$ cat config.mk
export PLATFORM = asap7
export DESIGN_NAME = my_alu_seq
export DESIGN_NICKNAME = d
export VERILOG_FILES = /design/src/rtl/my_alu_seq.sv
export SDC_FILE = /design/constraint.sdc
export NUM_CORES = 1
export LEC_CHECK = 0
export ABC_CLOCK_PERIOD_IN_PS = 690
export BUFFER_PORTS_ARGS = -buffer_cell BUFx2_ASAP7_75t_R
export CAP_MARGIN = 10
export CORE_MARGIN = 2
export CORE_UTILIZATION = 33
export CORNER = BC
export CTS_CLUSTER_SIZE = 10
export DETAILED_ROUTE_END_ITERATION = 6
export PLACE_DENSITY_LB_ADDON = 0.3
export SLEW_MARGIN = 25
export SYNTH_ARGS = -nofsm -noshare
export SYNTH_HDL_FRONTEND = slang
export SYNTH_SLANG_ARGS = --single-unit
$ cat constraint.sdc
# times in ps, capacitances in fF
create_clock -name clk -period 690 [get_ports clk]
set_input_delay 34.5 -clock clk [delete_from_list [all_inputs] [get_ports clk]]
set_output_delay 34.5 -clock clk [all_outputs]
set_load 10 [all_outputs]
$ cat src/rtl/my_alu_seq.sv
// rtl/my_alu_seq.sv - registered ALU with iterative shifter and one-deep result register (optional ALU_SAT_EN saturation)
module my_alu_seq #(
  parameter int WIDTH = 16
) (
  input  logic             clk,
  input  logic             rst_n,
  input  logic             in_valid,
  output logic             in_ready,
  input  logic [15:0]      ir,
  input  logic [WIDTH-1:0] a,
  input  logic [WIDTH-1:0] b,
  output logic             out_valid,
  input  logic             out_ready,
  output logic [WIDTH-1:0] r,
  output logic             cout,
  output logic [2:0]       flags,
  output logic             illegal
);

  localparam int SHW = $clog2(WIDTH);
  localparam logic [WIDTH:0] ONE_W1 = (WIDTH+1)'(1);
  localparam logic [SHW-1:0] CNT_ONE = SHW'(1);

  typedef enum logic {
    S_IDLE  = 1'b0,
    S_SHIFT = 1'b1
  } state_t;

  state_t r_state;
  state_t w_state_nxt;

  logic [WIDTH-1:0] r_res;
  logic             r_cout;
  logic [2:0]       r_flags;
  logic             r_ill;
  logic             r_valid;
  logic [WIDTH-1:0] r_work;
  logic [SHW-1:0]   r_cnt;
  logic             r_dir_right;

  logic [3:0]       w_op;
  logic [SHW-1:0]   w_amt;
  logic             w_accept;
  logic             w_is_shift;
  logic             w_shift_done;
  logic [WIDTH:0]   w_sum;
  logic [WIDTH:0]   w_diff;
  logic [WIDTH-1:0] w_res;
  logic             w_c;
  logic             w_v;
  logic             w_ill;
  logic [WIDTH-1:0] w_work_nxt;
  logic             w_bit_out;
  logic             w_unused_ir;

  // Low instruction bits carry no meaning for this block.
  assign w_unused_ir = ^ir[11:0];

  assign w_op         = ir[15:12];
  assign w_amt        = b[SHW-1:0];
  assign in_ready     = (r_state == S_IDLE) && (!r_valid || out_ready);
  assign w_accept     = in_valid && in_ready;
  assign w_is_shift   = ((w_op == 4'd6) || (w_op == 4'd7)) && (w_amt != '0);
  assign w_shift_done = (r_state == S_SHIFT) && (r_cnt == CNT_ONE);

  // SUB is a + ~b + 1 so the top bit is the no-borrow carry.
  assign w_sum  = {1'b0, a} + {1'b0, b};
  assign w_diff = {1'b0, a} + {1'b0, ~b} + ONE_W1;

  // One step of the iterative shifter and the bit it pushes out.
  assign w_work_nxt = r_dir_right ? (r_work >> 1) : (r_work << 1);
  assign w_bit_out  = r_dir_right ? r_work[0] : r_work[WIDTH-1];

  // Single-cycle result, carry and overflow for the opcode presented now.
  always_comb begin
    w_res = '0;
    w_c   = 1'b0;
    w_v   = 1'b0;
    w_ill = 1'b0;
    case (w_op)
      4'd0: begin
        w_res = w_sum[WIDTH-1:0];
        w_c   = w_sum[WIDTH];
        w_v   = (a[WIDTH-1] == b[WIDTH-1]) && (w_sum[WIDTH-1] != a[WIDTH-1]);
      end
      4'd1: begin
        w_res = w_diff[WIDTH-1:0];
        w_c   = w_diff[WIDTH];
        w_v   = (a[WIDTH-1] != b[WIDTH-1]) && (w_diff[WIDTH-1] != a[WIDTH-1]);
      end
      4'd2: w_res = a & b;
      4'd3: w_res = a | b;
      4'd4: w_res = a ^ b;
      4'd5: w_res = ~a;
      4'd6, 4'd7: w_res = a;
      default: w_ill = 1'b1;
    endcase
`ifdef ALU_SAT_EN
    // Overflow direction follows the sign of a for both ADD and SUB.
    if (w_v) begin
      w_res = a[WIDTH-1] ? {1'b1, {(WIDTH-1){1'b0}}} : {1'b0, {(WIDTH-1){1'b1}}};
    end
`endif
  end

  // FSM state register.
  always_ff @(posedge clk or negedge rst_n) begin
    if (!rst_n) begin
      r_state <= S_IDLE;
    end else begin
      r_state <= w_state_nxt;
    end
  end

  // FSM next state: enter SHIFT on a non-zero shift accept, leave after the last step.
  always_comb begin
    w_state_nxt = r_state;
    case (r_state)
      S_IDLE:  if (w_accept && w_is_shift) w_state_nxt = S_SHIFT;
      S_SHIFT: if (r_cnt == CNT_ONE) w_state_nxt = S_IDLE;
      default: w_state_nxt = S_IDLE;
    endcase
  end

  // Shifter working register and step counter.
  always_ff @(posedge clk or negedge rst_n) begin
    if (!rst_n) begin
      r_work      <= '0;
      r_cnt       <= '0;
      r_dir_right <= 1'b0;
    end else if (w_accept && w_is_shift) begin
      r_work      <= a;
      r_cnt       <= w_amt;
      r_dir_right <= w_op[0];
    end else if (r_state == S_SHIFT) begin
      r_work <= w_work_nxt;
      r_cnt  <= r_cnt - CNT_ONE;
    end
  end

  // Output register: load on single-cycle accept or shift completion, drop on handshake.
  always_ff @(posedge clk or negedge rst_n) begin
    if (!rst_n) begin
      r_res   <= '0;
      r_cout  <= 1'b0;
      r_flags <= 3'b000;
      r_ill   <= 1'b0;
      r_valid <= 1'b0;
    end else if (w_accept && w_is_shift) begin
      r_ill   <= 1'b0;
      r_valid <= 1'b0;
    end else if (w_accept) begin
      r_res   <= w_res;
      r_cout  <= w_c;
      r_flags <= {(w_res == '0), w_res[WIDTH-1], w_v};
      r_ill   <= w_ill;
      r_valid <= 1'b1;
    end else if (w_shift_done) begin
      r_res   <= w_work_nxt;
      r_cout  <= w_bit_out;
      r_flags <= {(w_work_nxt == '0), w_work_nxt[WIDTH-1], 1'b0};
      r_ill   <= 1'b0;
      r_valid <= 1'b1;
    end else if (r_valid && out_ready) begin
      r_valid <= 1'b0;
    end
  end

  assign out_valid = r_valid;
  assign r         = r_res;
  assign cout      = r_cout;
  assign flags     = r_flags;
  assign illegal   = r_ill;

endmodule
# == Word level (Yosys, flattened, before mapping) ==
# Cells that the tools add are included.
# classes
addsub,4
n_eq_ne,12
muxes,26
n_bitwise,7
n_reduce_logical,22
# op_table
op,count
$pmux 16 s7,1
$mux 16,5
$add 16x16->17,2
$logic_not 16->1,2
$not 16->16,2
$add 17x1->17 const B,1
$and 16x16->16,1
$eq 4x3->1 const B,4
$or 16x16->16,1
$xor 16x16->16,1
$mux 1,13
$eq 4x1->1 const B,2
$eq 4x2->1 const B,2
$logic_and 1x1->1,8
$mux 4,2
$reduce_bool 4->1,2
$reduce_or 8->1,1
$mux 3,2
$pmux 1 s2,3
$logic_not 4->1,1
$reduce_bool 2->1,2
$sub 4x1->4 const B,1
$ne 1x1->1,3
$reduce_bool 3->1,1
other kinds (6),8
# totals
register_bits,44
inputBits,52
output_inout_bits,23

# == Depth between registers and ports, before layout ==
# Gate-level depths: netlist of run 1.
# logic_depth
ltp_word,7
mapped_depth,13
ltp_nobuf,13

# == Least setup slack after synthesis of run 1 ==
# No wires, ideal clock.
# synth_timing
path_kind,input -> register
startpoint,in b[0]
endpoint,"reg r_flags[2], in the netlist flags[2]"
setup_ps,14.9
arrival_time_ps,299.0
required_time_ps,675.1
path_slack_ps,376.1
stages,13
path_buffers,1
path_cell_list,BUFx3 > AND2x2 > FAx1 > XNOR2x2 > OR4x1 > AO21x1 > AOI21x1 > AOI211x1 > AND5x1 > AND5x2 > AND4x1 > AND5x1 > AO221x2
# synth_via
elab_chain_cells,6
elab_cells_between_ends,15
cone_classes,add/sub (3); mux (2); bitwise (5); reduce/logical (5)
# synth_rtl
item,line_no,rtl
from (decl),11,"input logic [WIDTH-1:0] b,"
$not 16->16,68,"assign w_diff = {1'b0, a} + {1'b0, ~b} + ONE_W1;"
$add 16x16->17,68,
$add 17x1->17,68,
$pmux 16 s7,80,case (w_op)
$logic_not 16->1,155,"r_flags <= {(w_res == '0), w_res[WIDTH-1], w_v};"
$mux 3,152,end else if (w_accept) begin
to (signal assigned),155,
to (signal assigned),161,"r_flags <= {(w_work_nxt == '0), w_work_nxt[WIDTH-1], 1'b0};"
to (decl),34,logic [2:0] r_flags;
# Several ways; a longest one is shown, not always the timed one.
# A chain may end at the register's enable or synchronous reset.

# == Worst setup path after layout of run 1 ==
# layout_timing
startpoint,reg r_state
endpoint,"reg r_flags[2], in the netlist flags[2]"
# layout_via
elab_chain_cells,6
elab_cells_between_ends,9
cone_classes,mux (1); bitwise (2); reduce/logical (6)
# layout_rtl
item,line_no,rtl
from (decl),29,state_t r_state;
from (signal assigned),111,r_state <= w_state_nxt;
$not 1->1,n/a,
$logic_and 1x1->1,61,assign in_ready = (r_state == S_IDLE) && (!r_valid || out_ready);
$logic_and 1x1->1,62,assign w_accept = in_valid && in_ready;
$logic_and 1x1->1,149,end else if (w_accept && w_is_shift) begin
$not 1->1 (no source line),n/a,
$reduce_and 2->1 (no source line),n/a,
# Several ways; a longest one is shown, not always the timed one.

==> results of run 1 <==
sequential cells by signal (all words and copies together), names as in the netlist:
signal and flops:
r_cnt 4, r 15, r_work 16, illegal 1, cout 1, r_state 1
r_dir_right 1, out_valid 1, flags 3
cell type report:
class,count,share of cell area
multi-input combinational,513,0.653
timing repair buffer,62,0.0521
inverter,75,0.0394
tap,114,0.0384
tie,43,0.0217
clock buffer,6,0.00673
clock inverter,1,0.000841
sequential,43,0.188
cell families after synthesis:
logic type / count (synthesis) / synth area share
AOI/OAI and AO/OA: 240 / 0.343
adders and majority gates: 30 / 0.0501
buffers and inverters: 131 / 0.104
xor gates and xnor gates: 30 / 0.0598
DFF: 43 / 0.200
other: 1 / 0.000537
and+or+nand+nor: 213 / 0.242
power groups by stage:
stage	clock [mW]	sequential [mW]	combinational (mW)
3_5_place_dp	0	0.207	0.495
5_1_grt	0.0529	0.208	0.514
2_1_floorplan	0	0.188	0.450
3_3_place_gp	0	0.207	0.493
4_1_cts	0.0507	0.205	0.495
6_report	0.0500	0.204	0.494
layer usage:
metal	wire (um)	vias to the layer above
M1	-	2504
M2	875	3688
M3	965	390
M4	241	39
M5	41	2
M6	0	0
M7	0	-
final timing paths:
check                           startpoint          to  cells after the start
worst min-delay path                 rst_n    flags[0]                      1
worst max register to register     r_state    flags[2]                     10
max in group asynchronous            rst_n  r_work[15]                      1
min in group clk                      a[0]   r_work[0]                      2
worst max-delay path               r_state    flags[2]                     10
worst min register to register        r[1]        r[1]                      1
per-stage QoR:
step                      instance area [um^2]   util  worst slack (ps)
after detailed placement                  86.0  0.358               285
after global routing                      86.7  0.361               270
after floorplan                           83.3      -               376
final                                     86.7  0.361               277
after CTS                                 86.7  0.361               282
after global placement                    86.0  0.358               285
worst max-delay path, cell delays in order, from the launching register on:
cell and delay [ps]:
DFFASRHQNx1 101, INVx3 26, NOR2x2 22, NAND2x1 37, NOR2x1 28, OR2x2 38, AND5x1 37, AND5x2 30
AND4x1 22, AND5x1 30, AO221x2 21
synth_stat cells, types with 3 or more instances:
library cell and instances:
AND2x2 69, AND3x1 21, AND4x1 7, AND5x1 5
AO21x1 70, AO221x1 25, AO221x2 4, AO22x1 3
AO32x1 13, AOI211x1 5, AOI21x1 23, AOI221x1 3
AOI22x1 12, BUFx2 31, BUFx3 11, BUFx4f 5
BUFx6f 8, DFFASRHQNx1 43, INVx1 70, MAJx2 28
NAND2x1 28, NOR2x1 27, OA211x2 23, OA21x2 33
OAI21x1 16, OAI22x1 3, OR2x2 14, OR3x1 25
OR4x1 7, XNOR2x1 4, XNOR2x2 14, XOR2x2 12
==> metrics.md, run 1 <==
| Metric | Value |
|---|---|
| Initial Utilization | 0.339 |
| Vias in the first global route | 5757 |
| Area contributors post-synth | DFFASRHQNx1, AO21x1, AND2x2 |
| CP required | 720 ps |
| WS Path Type | flip-flop to flip-flop |
| Top_reg_cell synth | DFFASRHQNx1 |
| Tmin final | 413 ps |
| M3 Use GR | 0.118 |
| Final Hold Violating Endpoints | 0 |
| Vias | 6623 |
| Vias/cell | 7.73 |
| Setup TNS Final | 0 ps |
| Die area | 388 um^2 |
| Max Freq | 2.42 GHz |
| CTS tree | built |
| First-pass GRT wire length | 3200 um |
| Overall routed net length | 2120 um |
| Post-cts gate resize count | 0 |
| # port buffers | 62 |
| Cell total after placement | 850 |
| Cell Rows | 57 |
| Nets | 797 |
| M2 Usage GRT | 0.155 |
| Initial DRC count | 166 |
| Final period util | 0.599 |
| HPWL after DPL | 1670 um |
| Post-route clock skew | 2.45 ps |
| RSZ-0062 raised after global routing | no |
| GR Layer Usage M4 | 0.0248 |
| P per Cell Area | 8630 nW/um^2 |
| Final setup fails | 0 |
| GRT Residual Overflow | 0 |
| H-tree depth | 2 |
| Largest net degree at the start of global routing | 44 |
| Cell taking the most area after synthesis | DFFASRHQNx1 |
| Avg WL per Cell | 2.48 um |
| Final ANT Viol Nets | 0 |
| Share of post-route cells with drive strength above 1 | 0.381 |
| Ys async rst share | 1.00 |
| Die H | 19.7 um |
| P_int | 383 uW |
| Fill cell count | 1282 |
| DRC errors left | 0 |
| Max Fanout on Critical Path | 21 |
| WHS | 10.4 ps |
| Synth cell types | 49 |
| Slew margin rel. | 0.496 |
| Antenna diodes | 0 |
| Post-synthesis register bit count | 43 |
| Max-cap violations | 0 |
| Synthesized netlist cell count | 688 |
| Status | complete, no violations |
| Total power | 748 uW |
| Sw Share | 0.489 |
| Arrival @ worst endpoint | 443 ps |
| TritonCTS sink count | 43 |
| Post-CTS Setup Inserts | 0 |
| Power share of the clock group | 0.067 |
| Final Non-Filler Cells | 857 |
| Post-synth top area share | 0.200 |
| Hold-fix buffers at CTS | 0 |
| Mean post-synth cell area | 0.118 um^2 |
| Total GRT Usage | 0.0632 |
| Die W | 19.7 um |
| Maximum root-to-sink buffer count | 2 |
| Setup crit end kind | flip-flop |
| GPL Wtd Cong | 0.562 |
| Comb pwr share | 0.660 |
| Syn. warnings | 1 |
| Io pins | 75 |
| Seq. cell area | 16.3 um^2 |
| Syn-to-layout area delta | 6.46% |
| Commonest cells after routing, fill and taps aside | INVx1, AO21x1, AND2x2 |
| Clock latency on the worst-skew pair | 43 ps |
| Flop pwr share | 0.273 |
| Sequential area share after synthesis | 0.200 |
| Clock slew at reported path FFs | 19 ps |
| Startpoint Class | flip-flop |
| Most Crowded Layer GR | M2 |
| Root buf cell | BUFx4 |
| Min-Delay Path Class | primary input to asynchronous set/reset pin |
| Slew @ Worst Pin | 161 ps |
| Cts bufs inserted | 5 |
| Core area | 240 um^2 |
| 1st-pass router iterations | 4 |
| R2R Setup Slk | 277 ps |
| Slew Viols, Final | 0 |
| Pleak | 49.1 nW |
| Area of the mapped netlist | 81.4 um^2 |
| Multi-input logic area | 56.6 um^2 |
| P_sw | 366 uW |
| Worst VDD drop | 4.19 mV |
No activity file was read; power rests on OpenSTA's default activity.
==> run 2, diff against run 1 <==
--- a/config.mk
+++ b/config.mk
@@ -5,7 +5,7 @@
 export SDC_FILE = /design/constraint.sdc
 export NUM_CORES = 1
 export LEC_CHECK = 0
-export ABC_CLOCK_PERIOD_IN_PS = 690
+export ABC_CLOCK_PERIOD_IN_PS = 370
 export BUFFER_PORTS_ARGS = -buffer_cell BUFx2_ASAP7_75t_R
 export CAP_MARGIN = 10
 export CORE_MARGIN = 2
==> constraint.sdc (replaced) <==
# times in ps, capacitances in fF
create_clock -name clk -period 370 [get_ports clk]
set_input_delay 18.5 -clock clk [delete_from_list [all_inputs] [get_ports clk]]
set_output_delay 18.5 -clock clk [all_outputs]
set_load 10 [all_outputs]
==> metrics.md, run 2 (synthesized netlist as in run 1, its figures left out) <==
| Metric | Value |
|---|---|
| GPL Wtd Cong | 0.564 (+0.36%) |
| Final Hold Violating Endpoints | 10 (+10) |
| TritonCTS sink count | 43 (unchanged) |
| RSZ-0062 raised after global routing | no |
| Final Non-Filler Cells | 870 (+1.5%) |
| Max-cap violations | 0 (unchanged) |
| Tmin final | 306 ps (-107 ps) |
| Total GRT Usage | 0.0651 (+0.00189) |
| Pleak | 50.4 nW (+2.6%) |
| Number of flip-flops in the largest register | 16 (unchanged) |
| Cts bufs inserted | 5 (unchanged) |
| Core area | 240 um^2 (unchanged) |
| # port buffers | 62 (unchanged) |
| CP required | 401 ps (-319 ps) |
| Cell Rows | 57 (unchanged) |
| Overall routed net length | 2160 um (+1.6%) |
| Status | finished with violations |
| Commonest cells after routing, fill and taps aside | INVx1, AO21x1, AND2x2 |
| WHS | -5.63 ps (-16.0 ps) |
| Min-Delay Path Class | primary input to asynchronous set/reset pin |
| Die area | 388 um^2 (unchanged) |
| Post-CTS Setup Inserts | 0 (unchanged) |
| Cell Area, Placed | 86.9 um^2 (+1.0%) |
| Final period util | 0.828 (+0.230) |
| Avg WL per Cell | 2.48 um (about the same) |
| Die W | 19.7 um (unchanged) |
| Slew @ Worst Pin | 151 ps (-10.1 ps) |
| Share of post-route cells with drive strength above 1 | 0.392 (+0.0106) |
| Cells on worst reg2reg path | 10 (unchanged) |
| H-tree depth | 2 (unchanged) |
| Vias/cell | 7.78 (+0.71%) |
| Final worst-path setup slack | 63.6 ps (-213 ps) |
| Root buf cell | BUFx4 |
| Die H | 19.7 um (unchanged) |
| Setup crit end kind | flip-flop |
| Slew Viols, Final | 0 (unchanged) |
| Maximum root-to-sink buffer count | 2 (unchanged) |
| Cell total after placement | 860 (+1.2%) |
| GRT Residual Overflow | 0 (unchanged) |
| Most flops, register | r_work |
| Nets | 809 (+1.5%) |
| Initial DRC count | 174 (+4.8%) |
| Max Fanout on Critical Path | 21 (unchanged) |
| Fin util | 0.367 (+0.00565) |
| Antenna diodes | 0 (unchanged) |
| Worst VDD drop | 8.72 mV (+110%) |
| Post-route clock skew | 2.81 ps (+0.364 ps) |
| First-pass GRT wire length | 3300 um (+2.9%) |
| Slew margin rel. | 0.528 (+0.0316) |
| Failing checks | negative hold slack |
| Syn-to-layout area delta | 8.13% |
| HPWL after DPL | 1700 um (+1.4%) |
| Final setup fails | 0 (unchanged) |
| Arrival @ worst endpoint | 337 ps (-106 ps) |
| Largest net degree at the start of global routing | 44 (unchanged) |
| Final Cell Area | 88.0 um^2 (+1.6%) |
| P per Cell Area | 16300 nW/um^2 (+89%) |
| WS Path Type | flip-flop to flip-flop |
| Total power | 1.44 mW (+92%) |
| Post-Place Setup Slack | 40.9 ps (-244 ps) |
| Vias in the first global route | 6007 (+4.3%) |
| Setup TNS Final | 0 ps (unchanged) |
| Clock slew at reported path FFs | 21 ps (+3 ps) |
| Io pins | 75 (unchanged) |
| DRC errors left | 0 (unchanged) |
| Initial Utilization | 0.339 (unchanged) |
| Final ANT Viol Nets | 0 (unchanged) |
| Startpoint Class | flip-flop |
| 1st-pass router iterations | 4 (unchanged) |
| Vias | 6771 (+2.2%) |
| CTS tree | built |
| Max Freq | 3.26 GHz (+35%) |
| Clock latency on the worst-skew pair | 43 ps (about the same) |
-- run 2: cell types whose count changed in the layout (fill, tap and decap cells not counted), sizes merged --
cell and delta:
BUF +13
-- run 2: power by group --
group / total [mW] / internal (mW) / switching [mW]
logic: 0.956 / 0.391 / 0.565
registers: 0.356 / 0.290 / 0.0667
clock network: 0.126 / 0.0642 / 0.0614
-- run 2: timing repair --
action                                  CTS  global route
hold buffers                              2             0
gates resized for setup                   0             0
endpoints found under the hold margin     2             0
endpoints found under the setup margin    0             0
-- run 2: critical path: stages, from the launching register on --
cell         delay (ps)
DFFASRHQNx1          50
INVx3                15
NOR2x2               18
NAND2x1              12
NOR2x1               19
OR2x2                37
AND5x1               37
AND5x2               30
AND4x1               23
AND5x1               30
AO221x2              20
-- run 2: final timing paths --
| path | start | endpoint | slack, ps |
|---|---|---|---|
| worst min register to register | r[2] | r[2] | 39 |
| worst max register to register | r_state | flags[2] | 64 |
| worst max-delay path | r_state | flags[2] | 64 |
| max in group asynchronous | rst_n | r_work[10] | 338 |
| min in group clk | a[9] | r_work[9] | 1 |
| worst min-delay path | rst_n | r[10] | -6 |
-- run 2: routing by layer --
layer	wire length (um)	up-vias	global-route usage	part of all wire
M1	-	2525	-	-
M2	894	3798	0.163	0.41
M3	987	409	0.124	0.46
M4	231	39	0.0178	0.11
M5	43	0	0.0110	0.020
M6	0	0	0	0
M7	0	-	0	0
-- run 2: area by class of cell --
cell class / instances / area (um^2)
well taps: 114 / 3.32
inverters: 75 / 3.41
clock buffers: 7 / 0.919
repair buffers: 74 / 5.54
clock inverters: 1 / 0.0729
flip-flops and latches: 43 / 16.3
fillers: 1312 / 152
tie cells: 43 / 1.88
multi-input cells: 513 / 56.6
